<file path="config.mk">
export PLATFORM = ihp-sg13g2
export DESIGN_NAME = maxpool_relu1
export DESIGN_NICKNAME = d
export VERILOG_FILES = /design/src/rtl/maxpool_relu1_pkg.sv /design/src/rtl/maxpool_relu1_pool_linebuf.sv /design/src/rtl/maxpool_relu1.sv
export SDC_FILE = /design/constraint.sdc
export NUM_CORES = 1
export LEC_CHECK = 0
export ABC_AREA = 0
export BUFFER_PORTS_ARGS = -buffer_cell sg13g2_buf_2
export CORE_MARGIN = 22
export CORE_UTILIZATION = 60
export CTS_BUF_LIST = sg13g2_buf_16
export DETAILED_ROUTE_END_ITERATION = 8
export GPL_TIMING_DRIVEN = 0
export PLACE_DENSITY = 0.85
export RECOVER_POWER = 25
export SETUP_SLACK_MARGIN = 0.15
export SLEW_MARGIN = 30
export SYNTH_ARGS = -nofsm -noshare
export SYNTH_HDL_FRONTEND = slang
export SYNTH_SLANG_ARGS = --single-unit
</file>
<file path="constraint.sdc">
create_clock -name clk -period 3.2 [get_ports clk]
set_clock_uncertainty 0.05 [all_clocks]
set_input_delay 0.64 -clock clk [delete_from_list [all_inputs] [get_ports clk]]
set_output_delay 0.64 -clock clk [all_outputs]
set_load 0.1 [all_outputs]
</file>
<file path="src/rtl/maxpool_relu1_pkg.sv">
`default_nettype none
// ---------------------------------------------------------------------------
// maxpool_relu1_pkg : shared conv1 geometry, sample type and signed max helper
// Revision: 1.0
// ---------------------------------------------------------------------------
package maxpool_relu1_pkg;

   localparam int CONV_BIT   = 12;
   localparam int WIDTH      = 24;
   localparam int HEIGHT     = 24;
   localparam int HALF_WIDTH = WIDTH / 2;

   localparam int COL_W  = $clog2(WIDTH);
   localparam int ROW_W  = $clog2(HEIGHT);
   localparam int ADDR_W = $clog2(HALF_WIDTH);

   typedef logic signed [CONV_BIT-1:0] sample_t;

   function automatic sample_t smax(input sample_t a, input sample_t b);
      return (a > b) ? a : b;
   endfunction

endpackage
`default_nettype wire

</file>
<file path="src/rtl/maxpool_relu1_pool_linebuf.sv">
`default_nettype none
// ---------------------------------------------------------------------------
// pool_linebuf : per-channel row buffer of pair maxima, async read
// Revision: 1.0
// ---------------------------------------------------------------------------
module pool_linebuf
   import maxpool_relu1_pkg::*;
(
   input  logic              clk,
   input  logic              we,
   input  logic [ADDR_W-1:0] addr,
   input  sample_t           wdata,
   output sample_t           rdata
);

   // Always written on an even row before being read, so no reset is needed.
   sample_t mem_q [HALF_WIDTH];

   always_ff @(posedge clk) begin
      if (we) begin
         mem_q[addr] <= wdata;
      end
   end

   assign rdata = mem_q[addr];

endmodule
`default_nettype wire

</file>
<file path="src/rtl/maxpool_relu1.sv">
`default_nettype none
// ---------------------------------------------------------------------------
// maxpool_relu1 : 2x2 stride-2 max pooling + ReLU on three conv1 channels
// Revision: 1.0
// ---------------------------------------------------------------------------
module maxpool_relu1
   import maxpool_relu1_pkg::*;
(
   input  logic                clk,
   input  logic                rst_n,
   input  logic                valid_out_conv,
   input  logic [CONV_BIT-1:0] conv_out_1,
   input  logic [CONV_BIT-1:0] conv_out_2,
   input  logic [CONV_BIT-1:0] conv_out_3,
   output logic [CONV_BIT-1:0] max_value_1,
   output logic [CONV_BIT-1:0] max_value_2,
   output logic [CONV_BIT-1:0] max_value_3,
   output logic                valid_out_relu
);

   localparam int                NCH      = 3;
   localparam logic [COL_W-1:0]  COL_LAST = COL_W'(WIDTH - 1);
   localparam logic [ROW_W-1:0]  ROW_LAST = ROW_W'(HEIGHT - 1);
   localparam logic [COL_W-1:0]  COL_ONE  = COL_W'(1);
   localparam logic [ROW_W-1:0]  ROW_ONE  = ROW_W'(1);

   logic [COL_W-1:0]  col_q, col_d;
   logic [ROW_W-1:0]  row_q, row_d;
   logic              valid_q, valid_d;
   logic              lb_we;
   logic              fire;
   logic [ADDR_W-1:0] lb_addr;

   sample_t sample   [NCH];
   sample_t hold_q   [NCH];
   sample_t hold_d   [NCH];
   sample_t max_q    [NCH];
   sample_t max_d    [NCH];
   sample_t pair_max [NCH];
   sample_t quad_max [NCH];
   sample_t lb_rdata [NCH];

   assign sample[0] = sample_t'(conv_out_1);
   assign sample[1] = sample_t'(conv_out_2);
   assign sample[2] = sample_t'(conv_out_3);

   always_comb begin
      col_d = col_q;
      row_d = row_q;
      if (valid_out_conv) begin
         if (col_q == COL_LAST) begin
            col_d = '0;
            row_d = (row_q == ROW_LAST) ? '0 : row_q + ROW_ONE;
         end else begin
            col_d = col_q + COL_ONE;
         end
      end
   end

   // Even rows deposit pair maxima; odd rows fold them in and emit.
   always_comb begin
      lb_we   = valid_out_conv & col_q[0] & ~row_q[0];
      fire    = valid_out_conv & col_q[0] &  row_q[0];
      lb_addr = ADDR_W'(col_q >> 1);
      valid_d = fire;
      for (int ch = 0; ch < NCH; ch++) begin
         hold_d[ch]   = (valid_out_conv && !col_q[0]) ? sample[ch] : hold_q[ch];
         pair_max[ch] = smax(hold_q[ch], sample[ch]);
         quad_max[ch] = smax(pair_max[ch], lb_rdata[ch]);
         max_d[ch]    = max_q[ch];
         if (fire) begin
            max_d[ch] = quad_max[ch][CONV_BIT-1] ? '0 : quad_max[ch];
         end
      end
   end

   for (genvar gi = 0; gi < NCH; gi++) begin : g_ch
      pool_linebuf u_linebuf (
         .clk   (clk),
         .we    (lb_we),
         .addr  (lb_addr),
         .wdata (pair_max[gi]),
         .rdata (lb_rdata[gi])
      );
   end

   always_ff @(posedge clk or negedge rst_n) begin
      if (!rst_n) begin
         col_q   <= '0;
         row_q   <= '0;
         valid_q <= 1'b0;
         for (int ch = 0; ch < NCH; ch++) begin
            hold_q[ch] <= '0;
            max_q[ch]  <= '0;
         end
      end else begin
         col_q   <= col_d;
         row_q   <= row_d;
         valid_q <= valid_d;
         for (int ch = 0; ch < NCH; ch++) begin
            hold_q[ch] <= hold_d[ch];
            max_q[ch]  <= max_d[ch];
         end
      end
   end

   assign max_value_1    = max_q[0];
   assign max_value_2    = max_q[1];
   assign max_value_3    = max_q[2];
   assign valid_out_relu = valid_q;

endmodule
`default_nettype wire

</file>
Word level (Yosys, flattened, before mapping) --
Memory sizes are Yosys's and may differ from the RTL's. Index checks and enable logic that the tools add are counted.
Operators by class: reduce and logical (&&, ||, !) cells 3, bitwise logic cells 4, equality and inequality tests 2, $lt $le $gt $ge 6, multiplexer cells 13, add/subtract/negate cells 2
Operators by type and width (number):
- $gt 12x12->1 | 6
- $mux 12 | 6
- $mux 11 | 3
- $add 5x1->5 const B | 2
- $eq 5x5->1 const B | 2
- $mux 5 | 2
- $and 1x1->1 | 3
- $mux 1 | 2
- $reduce_and 2->1 | 1
- $logic_and 1x1->1 | 1
- $logic_not 1->1 | 1
- $not 1->1 | 1
Word-level totals: register bits after elaboration 83, output and inout port bits 37, input bits 39, memories 3, word-level logic and storage cells 42, bits in writable memories 432
Memory list:
- g_ch[0].u_linebuf.mem_q | words 12, bits a word 12, read ports 1, clocked after Yosys merged registers in 0, wr ports 1, line maxpool_relu1_pool_linebuf.sv:17 | sample_t mem_q [HALF_WIDTH];
- g_ch[1].u_linebuf.mem_q | words 12, bits a word 12, read ports 1, clocked after Yosys merged registers in 0, wr ports 1, line maxpool_relu1_pool_linebuf.sv:17
- g_ch[2].u_linebuf.mem_q | words 12, bits a word 12, read ports 1, clocked after Yosys merged registers in 0, wr ports 1, line maxpool_relu1_pool_linebuf.sv:17

Logic depth before layout (Yosys ltp) --
Gate-level depths: netlist (run 1).
depth after elaboration 5, mapped depth 19, gate-level depth less buffers 12

Hierarchy --
Synthesis (run 1) repeated with hierarchy kept, for this count alone.
Unflattened totals: cell total of the unflattened synthesis 2177, area, all modules 49899.1 µm²
Modules (own cells, without submodules):
- pool_linebuf | area each 12492.1 µm², sequential area each 7054.4 µm², cells an instance 429, instances 3
- maxpool_relu1 | area each 12422.6 µm², sequential area each 3723.1 µm², cells an instance 890, instances 1

Worst setup path before layout (run 1) --
No wires, ideal clock.
path type input to register, start input conv_out_1[10], end register max_q (netlist bit max_value_1[0]), path buffers 7, data arrival time 2.577 ns, slack 0.450 ns, required time 3.027 ns, stages 19, setup time 0.123 ns, cells stage by stage buf_2 > nand2b_1 > a221oi_1 > or2_1 > buf_4 > and2_1 > buf_1 > a21o_1 > buf_2 > mux2_1 > buf_2 > xor2_1 > nor4_1 > nand4_1 > o21ai_1 > buf_1 > buf_2 > a22oi_1 > nand3_1
Between the ends: cells in the longest elaborated chain, start to end 5
Ends and longest elaborated chain:
- start, declared | line maxpool_relu1.sv:12 | input logic [CONV_BIT-1:0] conv_out_1,
- $gt 12x12->1 | line maxpool_relu1_pkg.sv:20 | return (a > b) ? a : b;
- $mux 12 (*) | line maxpool_relu1_pkg.sv:20
- $gt 12x12->1 | line maxpool_relu1_pkg.sv:20
- $mux 12 (*) | line maxpool_relu1_pkg.sv:20
- $mux 11 (*) | line maxpool_relu1.sv:72 | max_d[ch] = quad_max[ch][CONV_BIT-1] ? '0 : quad_max[ch];
- end signal, assigned by index | line maxpool_relu1.sv:102 | max_q[ch] <= max_d[ch];
- end, declared | line maxpool_relu1.sv:37 | sample_t max_q [NCH];
Mark *: on every way between the ends. The rest lies on a longest branch, timed or not. A chain may end at the register's enable or synchronous reset.

Final worst setup path (run 1) --
start input conv_out_3[10], end register max_q (netlist bit max_value_3[3])
Between the ends: cells in the longest elaborated chain, start to end 5
Ends and longest elaborated chain:
- start, declared | line maxpool_relu1.sv:14 | input logic [CONV_BIT-1:0] conv_out_3,
- $gt 12x12->1 | line maxpool_relu1_pkg.sv:20
- $mux 12 (*) | line maxpool_relu1_pkg.sv:20
- $gt 12x12->1 | line maxpool_relu1_pkg.sv:20
- $mux 12 (*) | line maxpool_relu1_pkg.sv:20
- $mux 11 (*) | line maxpool_relu1.sv:72
Marks and branches as above.

==> out/qor.txt, run 1 <==
Reg2Reg Depth: 18
Outcome: finished, violations left
Violated checks: fanout limit
1st-pass router iterations: 5
Cell Pwr Density: 546 nW/um2
Post-route DRC: 0
Clock insertion delay at the later pin of the skew report: 0.32 ns
Fin. Hold Viols: 0
Delay-heaviest family, CP: simple AND/OR/NAND/NOR gates
CP endpoint kind: flop
Critical path class: in -> reg
N_diodes: 0
Worst slew margin: 81.4%
Grt ovf: 0
Hold WC Path Type: reg -> reg
Yosys cell types: 35
Io pins: 76
First-pass GRT wire length: 188 mm
Tap cells: 0
Least-Margin Pin Slew: 0.467 ns
Main combinational cell family by area after synthesis: simple AND/OR/NAND/NOR gates
Placer Congestion: 0.502
CTS HTree Levels: 4
Post-DP HPWL: 96.6 mm
Multiplexer share of the synthesized area: 11.7%
Vias per std cell: 7.17
Leakage: 1800 nW
Max Fclk: 333 MHz
Metal4 Usage GRT: 4.22%
Cell area after synthesis: 47,400 um2
Post-synthesis simple-gate area fraction: 14.8%
Worst Path Arrival: 3.14 ns
WL final: 133 mm
Slowest cell on the critical path: nand4_1
Die ar.: 106,000 um2
Final nets: 3,496
Max-cap viol count: 0
GRT Overall Usage: 15.6%
Vias in the first global route: 23,000
Filler cell count in the final layout: 3,002
Vias: 24,800
Buffers on Ports: 50
Max-fanout violation count: 1
DR WL/cell: 38.5 um
Yosys reg bits: 508
Final max-slew violation count: 0
CTS buffer count: 81
Cells after synthesis: 2,643
Metal3 Use GR: 22.2%
Placed cell areas: 52,500 um2
GRT Max-Usage Layer: Metal2
Compound-Gate Fraction of Synth Area: 13.4%
Synth-to-layout area growth: 21.4%
Antenna violations before repair: 0
Final Cell Area: 57,500 um2
Worst hold path endpoint: g_ch[1].u_linebuf.mem_q[8][5]
Crit Path Max Fanout: 8
Hold path start: g_ch[1].u_linebuf.mem_q[8][5]
Final Cycle Share: 93.9%
Die Ht: 325 um
Clock Root Buffer: buf_16
CP Launch Type: input port
Syn avg cell area: 17.9 um2
Seq/Total Area, Yosys: 52.6%
TritonCTS clock tree: built
Flop2flop setup slack: 0.20 ns
Fraction of layout cells with a size suffix above 1: 8.04%
Initial DRC count: 2,498
Xor and xnor area share after synthesis: 1.20%
Worst-path clk slew: 0.03 ns
Clk sinks: 508
FF-to-FF Start: col_q[4]
Ordered list of cells on the worst path: buf_4, xnor2_1, and3_1, buf_2, nand4_1, buf_2, nand3b_1, a21oi_2, buf_4, buf_2, buf_4, buf_2, or4_1, nand4_1, nor4_2, nand2_2, buf_2, buf_2, and4_1, a221oi_1, o21ai_1
Rows: 74
Synth top area cells: dfrbpq_1 (53%), o21ai_1 (10%), mux4_1 (8.7%), nand2_1 (8.3%), buf_1 (3.6%)
Core ar.: 78,500 um2
Crit path time final: 3.00 ns
Slowest stage delay, CP: 0.18 ns
Largest area contributor in the netlist: dfrbpq_1
Reg-to-Reg End: max_value_3[3]
Largest net degree at the start of global routing: 17
Buf/Inv on CP: 9
Initial core utilization: 60.3%
CP Data Required Time: 3.33 ns
Die Wd: 325 um
Maximum vdd drop: 9.94 mV
Yosys Warn Count: 1
Antenna viol nets, final: 0
RSZ-0062 raised after global routing: yes
Total power: 0.0314 W
CP most frequent cell: buf_2
Cells on Worst Hold Path: 2
Final Setup Violations: 0
GR Util Metal2: 38.1%
CTS Hold Bufs: 0
Top cell type's share of synthesized area: 52.6%
Deepest clock path buffer count: 3
[sequential cells by signal, indices dropped and copies added (netlist names)]
name                  flops
row_q                     1
col_q                     5
g_ch.u_linebuf.mem_q    432
valid_out_relu            1
max_value_3              11
max_value_1              11
max_value_2              11
hold_q                   36
[worst register-to-register path, stage delays in order (launching register included)]
cell and delay, ns:
dfrbpq_1 0.19, buf_1 0.13, inv_1 0.13, buf_1 0.22, buf_2 0.23, buf_2 0.17, buf_2 0.22, a21oi_1 0.25
inv_1 0.14, nor2_1 0.09, o21ai_1 0.06, nand4_1 0.14, nor4_2 0.19, nand2_2 0.12, buf_2 0.12, buf_2 0.12
and4_1 0.11, a221oi_1 0.12, o21ai_1 0.09
[layout make-up]
type | instances | area [um2] | share of cell area [%]
Clock buffer | 81 | 3670 | 6.39
Sequential cell | 508 | 24900 | 43.3
Multi-Input combinational cell | 1761 | 19600 | 34.2
Inverter | 64 | 350 | 0.609
Buffer | 308 | 2930 | 5.10
Timing Repair Buffer | 298 | 2840 | 4.93
Clock inverter | 1 | 10.9 | 0.0189
Tie cell | 435 | 3160 | 5.49
[synthesized netlist by cell type]
cell type  count
o21ai_1      545
nand2_1      539
dfrbpq_1     508
buf_1        233
mux4_1       108
mux2_1        78
nor2_1        77
a21oi_1       67
inv_1         64
and2_1        43
buf_2         41
nand3_1       33
nand2b_1      32
buf_4         28
a221oi_1      26
xnor2_1       23
a22oi_1       22
nand4_1       22
nor2b_1       20
nor3_1        18
nor4_1        18
or4_1         17
xor2_1        16
a21o_1        15
and4_1        12
or3_1         12
or2_1          7
and3_1         6
buf_8          5
nand3b_1       3
buf_16         1
nor2_2         1
nor4_2         1
tiehi          1
tielo          1
[cell families after synthesis]
kind of cell	Yosys count
xor gates and xnor gates	39
AOI/OAI and AO/OA	675
buffers and inverters	372
and+or+nand+nor	861
muxes	186
other	2
DFF	508
[power by group]
| group | switching, W | total, W | internal (W) |
|---|---|---|---|
| Combinational | 0.00729 | 0.0125 | 0.00518 |
| Clock | 0.00196 | 0.00564 | 0.00368 |
| Sequential | 0.00101 | 0.0132 | 0.0122 |
[worst max-delay path by stage]
stage | startpoint | to | slack, ns | cells past startpoint
after floorplan | conv_out_1[10] | max_value_1[0] | 0.45 | 19
after global routing | col_q[4] | max_value_3[3] | 0.06 | 18
after detailed placement | col_q[1] | g_ch[0].u_linebuf.mem_q[7][9] | -2.00 | 22
after CTS | col_q[1] | max_value_3[3] | 0.15 | 21
final | conv_out_3[10] | max_value_3[3] | 0.20 | 21
after global placement | col_q[2] | max_value_2[7] | -0.02 | 14
[metrics by stage]
| stage | setup TNS [ns] | utilization [%] | hold slack [ns] | std cells | worst slack [ns] |
|---|---|---|---|---|---|
| 3_5_place_dp | -769.75 | 66.9 | 0.226 | 3345 | -2.00 |
| 6_report | 0 | 73.2 | 0.234 | 3456 | 0.197 |
| 5_1_grt | 0 | 73.2 | 0.243 | 3456 | 0.0611 |
| 2_1_floorplan | 0 | - | 0.212 | 3076 | 0.450 |
| 3_3_place_gp | -0.0565 | 64.9 | 0.221 | 3126 | -0.0173 |
| 4_1_cts | 0 | 72.5 | 0.234 | 3441 | 0.151 |
[timing repair]
item | CTS | global route
setup buffers | 14 | 15
setup endpoints to repair | 470 | 343
pin swaps | 9 | 14
hold endpoints to repair | 0 | 0
gates resized for setup | 133 | 60
[layer usage]
layer / up-vias / routed length (um)
Metal1: 10800 / -
Metal2: 11700 / 59600
Metal3: 2170 / 52900
Metal4: 66 / 19700
Metal5: - / 693
[cells in the final DEF (no fill, tap or decap), types with 36 or more instances in the layout]
| cell | n |
|---|---|
| o21ai_1 | 545 |
| nand2_1 | 538 |
| dfrbpq_1 | 508 |
| buf_1 | 440 |
| tiehi | 432 |
| mux4_1 | 108 |
| buf_16 | 93 |
| buf_2 | 88 |
| nor2_1 | 77 |
| mux2_1 | 77 |
| inv_1 | 63 |
| a21oi_1 | 49 |
| and2_1 | 43 |
| buf_4 | 36 |
(Power assumes the default switching activity.)
==> run 2: changes to the inputs <==
--- a/config.mk
+++ b/config.mk
@@ -7,6 +7,7 @@
 export LEC_CHECK = 0
 export ABC_AREA = 0
 export BUFFER_PORTS_ARGS = -buffer_cell sg13g2_buf_2
+export CORE_ASPECT_RATIO = 1.75
 export CORE_MARGIN = 22
 export CORE_UTILIZATION = 60
 export CTS_BUF_LIST = sg13g2_buf_16
==> run 2 against run 1 <==
The flow still finishes with violations (fanout limit). First-iteration DRC count up 30%. Largest power group unchanged. Largest cell class unchanged. Register-to-register slack worse by 0.10 ns. Clock power about the same. Die area up 0.92%. Highest routed layer unchanged. Routed wire length up 4.5%. Via count up 4.1%. Maximum frequency down 3.3%. Final cell count about the same. Sequential power about the same. Power up 0.20%. Non-clock buffer count down 1.
==> out/qor.txt, run 2 (same netlist as run 1, synthesis figures left out) <==
Outcome: finished, violations left (unchanged)
Violated checks: fanout limit (unchanged)
Vias in the first global route: 23,000 (about the same)
Die Wd: 256 um (was 325 um)
Final nets: 3,495 (was 3,496)
CP Data Required Time: 3.33 ns (about the same)
Placed cell areas: 52,500 um2 (about the same)
Cell Pwr Density: 547 nW/um2 (was 546 nW/um2)
Rows: 98 (was 74)
Synth-to-layout area growth: 21.3% (was 21.4%)
Hold slack: 0.233 ns (was 0.234 ns)
Placed cell count: 3,343 (was 3,345)
Final max-slew violation count: 0 (unchanged)
Antenna violations before repair: 0 (unchanged)
TritonCTS clock tree: built (unchanged)
Worst Path Arrival: 3.24 ns (was 3.14 ns)
DR WL/cell: 40.2 um (was 38.5 um)
CTS Hold Bufs: 0 (unchanged)
Largest regs: g_ch.u_linebuf.mem_q x432, hold_q x36 (unchanged)
Worst slew margin: 82.6% (was 81.4%)
Vias per std cell: 7.47 (was 7.17)
Core ar.: 78,600 um2 (was 78,500 um2)
Switching Fraction: 33.0% (was 32.7%)
Clk pwr share: 18.0% (about the same)
Initial core utilization: 60.3% (about the same)
Leakage: 1810 nW (was 1800 nW)
Initial DRC count: 3,255 (was 2,498)
Most flop-heavy register: g_ch.u_linebuf.mem_q (unchanged)
CP endpoint kind: flop (unchanged)
CTS buffer count: 81 (unchanged)
Cell Count, Final, Fillers Out: 3,455 (was 3,456)
Commonest non-fill, non-tap cells in the layout: o21ai_1 (545), nand2_1 (539), dfrbpq_1 (508), tiehi (432), buf_1 (415) (was o21ai_1 (545), nand2_1 (538), dfrbpq_1 (508), buf_1 (440), tiehi (432))
Clock insertion delay at the later pin of the skew report: 0.32 ns (about the same)
Worst slack, placed: -1.93 ns (was -2.00 ns)
RSZ-0062 raised after global routing: yes (unchanged)
Least-Margin Pin Slew: 0.437 ns (was 0.467 ns)
Hold WC Path Type: reg -> reg (unchanged)
Gate power share: 39.8% (about the same)
Reg power frac: 42.2% (about the same)
Crit Path Max Fanout: 8 (unchanged)
First-pass GRT wire length: 192 mm (was 188 mm)
Buffers on Ports: 50 (unchanged)
Filler cell count in the final layout: 2,945 (was 3,002)
CP Launch Type: flop (was input port)
Maximum vdd drop: 10.4 mV (was 9.94 mV)
Commonest non-fill, non-tap cell in the layout: o21ai_1 (unchanged)
Final Cycle Share: 97.0% (was 93.9%)
Max FFs per register: 432 (unchanged)
Die ar.: 107,000 um2 (was 106,000 um2)
Deepest clock path buffer count: 3 (unchanged)
Antenna viol nets, final: 0 (unchanged)
1st-pass router iterations: 5 (unchanged)
Fin worst setup slack: 0.0953 ns (was 0.197 ns)
Clk sinks: 508 (unchanged)
Max-fanout violation count: 1 (unchanged)
Grt ovf: 0 (unchanged)
Io pins: 76 (unchanged)
Tap cells: 0 (unchanged)
Worst-path clk slew: 0.03 ns (about the same)
Final Setup Violations: 0 (unchanged)
Max-cap viol count: 0 (unchanged)
Critical path class: reg -> reg (was in -> reg)
Vias: 25,800 (was 24,800)
Placer Congestion: 0.496 (was 0.502)
Final Cell Area: 57,400 um2 (was 57,500 um2)
Largest net degree at the start of global routing: 17 (unchanged)
CTS HTree Levels: 4 (unchanged)
Total power: 0.0314 W (about the same)
Net Sw Power: 0.0104 W (was 0.0103 W)
Fin. Hold Viols: 0 (unchanged)
Fraction of layout cells with a size suffix above 1: 8.71% (was 8.04%)
Max Fclk: 322 MHz (was 333 MHz)
Crit path time final: 3.10 ns (was 3.00 ns)
GRT Overall Usage: 16.3% (was 15.6%)
WL final: 139 mm (was 133 mm)
Post-DP HPWL: 99.4 mm (was 96.6 mm)
Clock Root Buffer: buf_16 (unchanged)
Power Internal: 0.0211 W (about the same)
Die Ht: 416 um (was 325 um)
N_diodes: 0 (unchanged)
Post-route DRC: 0 (unchanged)
run 2: power groups by stage:
stage	combinational, W	sequential (W)	clock (W)
after floorplan	0.00726	0.0134	0
final	0.0125	0.0133	0.00566
after CTS	0.0117	0.0131	0.00555
after global routing	0.0132	0.0134	0.00579
after detailed placement	0.0111	0.0132	0
after global placement	0.0100	0.0130	0
run 2: stage by stage:
stage / setup TNS (ns) / utilization (%)
5_1_grt: 0 / 73.1
3_5_place_dp: -746.56 / 66.8
4_1_cts: 0 / 72.5
2_1_floorplan: 0 / -
3_3_place_gp: -0.581 / 64.8
6_report: 0 / 73.1
run 2: timing repair:
action                                  in CTS  in global routing
pin swaps                                    6                 19
setup buffers                               15                 15
endpoints found under the setup margin     470                291
cloned                                       0                  0
resized for setup                          148                 66
run 2: critical path, cell delays in order (launching register included):
cell      delay, ns
dfrbpq_1       0.19
buf_8          0.09
buf_8          0.09
buf_16         0.09
buf_16         0.08
buf_16         0.09
buf_8          0.10
buf_16         0.09
buf_8          0.09
buf_16         0.09
buf_4          0.13
buf_1          0.27
inv_1          0.09
nor4_1         0.28
nand2_1        0.13
buf_1          0.15
buf_1          0.24
buf_1          0.24
buf_2          0.22
o21ai_1        0.15
run 2: worst paths after layout:
path	from	endpoint	slack, ns	cells past startpoint
min reg2reg	g_ch[2].u_linebuf.mem_q[9][0]	g_ch[2].u_linebuf.mem_q[9][0]	0.23	2
min in group asynchronous	rst_n	max_value_1[3]	0.80	2
min	g_ch[2].u_linebuf.mem_q[9][0]	g_ch[2].u_linebuf.mem_q[9][0]	0.23	2
max in group asynchronous	rst_n	hold_q[5]	1.69	4
max	col_q[1]	g_ch[0].u_linebuf.mem_q[1][9]	0.1	19
max reg2reg	col_q[1]	g_ch[0].u_linebuf.mem_q[1][9]	0.1	19
run 2: area by class of cell:
class / count / area, um2 / share of cell area, %
clock inverters: 1 / 10.9 / 0.0190
repair buffers: 297 / 2860 / 4.98
clock buffers: 81 / 3670 / 6.40
inverters: 64 / 350 / 0.610
tie cells: 435 / 3160 / 5.50
plain buffers: 308 / 2850 / 4.96
flip-flops and latches: 508 / 24900 / 43.3
multi-input cells: 1761 / 19600 / 34.2
run 2: layer usage:
layer	share of wire, %	vias to the layer above	wire, um	GRT usage, %
Metal5	0.35	-	488	0
Metal4	22	96	30200	7.13
Metal3	33	2750	45600	18.9
Metal2	45	12100	62700	42.4
Metal1	-	10900	-	-
==> run 3: changes to the inputs <==
--- a/config.mk
+++ b/config.mk
@@ -10,7 +10,7 @@
 export CORE_ASPECT_RATIO = 1.75
 export CORE_MARGIN = 22
 export CORE_UTILIZATION = 60
-export CTS_BUF_LIST = sg13g2_buf_16
+export CTS_BUF_LIST = sg13g2_buf_4 sg13g2_buf_8
 export DETAILED_ROUTE_END_ITERATION = 8
 export GPL_TIMING_DRIVEN = 0
 export PLACE_DENSITY = 0.85
==> run 3 against run 2 <==
The run still ends with fanout limit unresolved. Largest power group unchanged. Via count down 4.3%. Critical path type is now in -> reg. Final cell count about the same. Core utilization down 2.1 points. Maximum frequency up 4.1%. Clock-buffer cell count unchanged. Critical path depth unchanged. Power down 7.6%. Register-to-register slack better by 0.13 ns. Cell area down 2.8%. Non-clock buffer count up 1. Global-route usage down 0.87 points. Combinational power about the same.
==> out/qor.txt, run 3 (same netlist as run 1, synthesis figures left out) <==
Outcome: finished, violations left (unchanged)
Violated checks: fanout limit (unchanged)
Largest regs: g_ch.u_linebuf.mem_q x432, hold_q x36 (unchanged)
Deepest clock path buffer count: 3 (unchanged)
Buf/Inv on CP: 7 (was 16)
Max Fclk: 335 MHz (was 322 MHz)
Die ar.: 107,000 um2 (unchanged)
Initial core utilization: 60.3% (unchanged)
Die Wd: 256 um (unchanged)
Filler cell count in the final layout: 3,244 (was 2,945)
WL Metal2: 61.2 mm (was 62.7 mm)
Antenna viol nets, final: 0 (unchanged)
Cell Pwr Density: 520 nW/um2 (was 547 nW/um2)
Hold slack: 0.231 ns (was 0.233 ns)
Crit path time final: 2.98 ns (was 3.10 ns)
Slowest stage delay, CP: 0.22 ns (was 0.28 ns)
Die Ht: 416 um (unchanged)
Synth-to-layout area growth: 17.9% (was 21.3%)
Final nets: 3,496 (was 3,495)
Clock insertion delay at the later pin of the skew report: 0.35 ns (was 0.32 ns)
Rows: 98 (unchanged)
Antenna violations before repair: 0 (unchanged)
Least-Margin Pin Slew: 0.438 ns (was 0.437 ns)
Vias in the first global route: 22,400 (was 23,000)
CTS HTree Levels: 4 (unchanged)
Ordered list of cells on the worst path: buf_2, xor2_1, nor4_1, a221oi_1, o21ai_1, buf_2, a21o_1, buf_2, a221oi_1, buf_4, o21ai_1, nor4_2, o21ai_1, a221oi_1, buf_2, buf_4, buf_2, or4_1, nand3_1 (was buf_8, buf_8, buf_16, buf_16, buf_16, buf_8, buf_16, buf_8, buf_16, buf_4, buf_1, inv_1, nor4_1, nand2_1, buf_1, buf_1, buf_1, buf_2, o21ai_1)
Io pins: 76 (unchanged)
Final Cell Area: 55,800 um2 (was 57,400 um2)
Post-route DRC: 0 (unchanged)
Maximum vdd drop: 11.7 mV (was 10.4 mV)
Worst-path clk slew: 0.03 ns (about the same)
Grt ovf: 0 (unchanged)
Max-cap viol count: 0 (unchanged)
Most flop-heavy register: g_ch.u_linebuf.mem_q (unchanged)
CP Data Required Time: 3.37 ns (was 3.33 ns)
Final max-slew violation count: 0 (unchanged)
Placer Congestion: 0.496 (unchanged)
1st-pass router iterations: 5 (unchanged)
Slowest cell on the critical path: a221oi_1 (was nor4_1)
Max-fanout violation count: 1 (unchanged)
Leakage: 1830 nW (was 1810 nW)
WL final: 129 mm (was 139 mm)
Total power: 0.0290 W (was 0.0314 W)
Fraction of layout cells with a size suffix above 1: 8.56% (was 8.71%)
Vias per std cell: 7.14 (was 7.47)
CP Launch Type: input port (was flop)
Largest net degree at the start of global routing: 17 (unchanged)
Initial DRC count: 2,715 (was 3,255)
Critical path class: in -> reg (was reg -> reg)
Core ar.: 78,600 um2 (unchanged)
Delay-heaviest family, CP: compound AO/OA/AOI/OAI gates (was buffers and inverters)
Buffers on Ports: 50 (unchanged)
Worst slew margin: 82.5% (was 82.6%)
Crit Path Max Fanout: 8 (unchanged)
Vias: 24,700 (was 25,800)
Fin. Hold Viols: 0 (unchanged)
Area occupied by multi-input gates: 19,700 um2 (was 19,600 um2)
Worst Path Arrival: 3.15 ns (was 3.24 ns)
Max FFs per register: 432 (unchanged)
Final Cycle Share: 93.2% (was 97.0%)
First-pass GRT wire length: 182 mm (was 192 mm)
N_diodes: 0 (unchanged)
CTS buffer count: 81 (unchanged)
Sequential Area: 24,900 um2 (unchanged)
GRT Overall Usage: 15.4% (was 16.3%)
Commonest non-fill, non-tap cells in the layout: o21ai_1 (545), nand2_1 (539), dfrbpq_1 (508), tiehi (432), buf_1 (421) (was o21ai_1 (545), nand2_1 (539), dfrbpq_1 (508), tiehi (432), buf_1 (415))
Fin worst setup slack: 0.218 ns (was 0.0953 ns)
Final Setup Violations: 0 (unchanged)
Worst slack, placed: -1.93 ns (unchanged)
CP endpoint kind: flop (unchanged)
Clk sinks: 508 (unchanged)
Metal3 wire length: 43.2 mm (was 45.6 mm)
Commonest non-fill, non-tap cell in the layout: o21ai_1 (unchanged)
Tap cells: 0 (unchanged)
Post-DP HPWL: 99.4 mm (unchanged)
Placed cell areas: 52,500 um2 (unchanged)
Metal4 Routed Length: 24.3 mm (was 30.2 mm)
TritonCTS clock tree: built (unchanged)
Hold WC Path Type: reg -> reg (unchanged)
Clock Root Buffer: buf_8 (was buf_16)
RSZ-0062 raised after global routing: yes (unchanged)
CP most frequent cell: buf_2 (was buf_16)
DR WL/cell: 37.3 um (was 40.2 um)
## run 3: worst paths after layout
check / startpoint / end / slack (ns) / depth (start not counted)
hold reg to reg: g_ch[2].u_linebuf.mem_q[8][7] / g_ch[2].u_linebuf.mem_q[8][7] / 0.23 / 2
setup / recovery: conv_out_1[4] / max_value_1[6] / 0.22 / 19
setup reg to reg: col_q[4] / g_ch[2].u_linebuf.mem_q[4][3] / 0.23 / 16
max in group asynchronous: rst_n / hold_q[5] / 1.72 / 4
min in group asynchronous: rst_n / max_value_3[6] / 0.77 / 2
hold / removal: g_ch[2].u_linebuf.mem_q[8][7] / g_ch[2].u_linebuf.mem_q[8][7] / 0.23 / 2
## run 3: repair_timing
action	CTS	global route
endpoints found under the hold margin	0	0
setup buffers	14	17
gates resized for setup	150	65
hold buffers	0	0
pin swaps	5	16
setup endpoints to repair	470	343
## run 3: area by class of cell
type                            instances  share of cell area, %
Timing Repair Buffer                  298                   5.19
Clock buffer                           81                   3.42
Buffer                                308                   5.30
Sequential cell                       508                   44.6
Multi-Input combinational cell       1761                   35.2
Inverter                               64                  0.627
Tie cell                              435                   5.66
Clock inverter                          1                 0.0195
## run 3: where the power goes
part	total (W)	internal, W	switching [W]
clock	0.00349	0.00187	0.00162
combinational	0.0124	0.00525	0.00715
sequential	0.0131	0.0122	0.000931
total	0.0290	0.0193	0.00970
## run 3: routing by layer
metal / GRT usage, % / part of all wire (%) / vias up
Metal2: 40.9 / 47 / 11600
Metal3: 18.0 / 33 / 2164
Metal4: 5.76 / 19 / 58
Metal5: 0 / 0.23 / -
Metal1: - / - / 10900
## run 3: tightest hold or removal path, stage by stage, from the launching register on
cell      delay, ns
dfrbpq_1       0.17
nand2_1        0.03
o21ai_1        0.04
## run 3: per-stage QoR
stage | TNS [ns] | utilization [%] | cells
finish | 0 | 71.0 | 3456
floorplan | 0 | - | 3076
global placement | -0.581 | 64.8 | 3126
global route | 0 | 71.0 | 3456
CTS | 0 | 70.2 | 3439
detailed placement | -746.56 | 66.8 | 3343
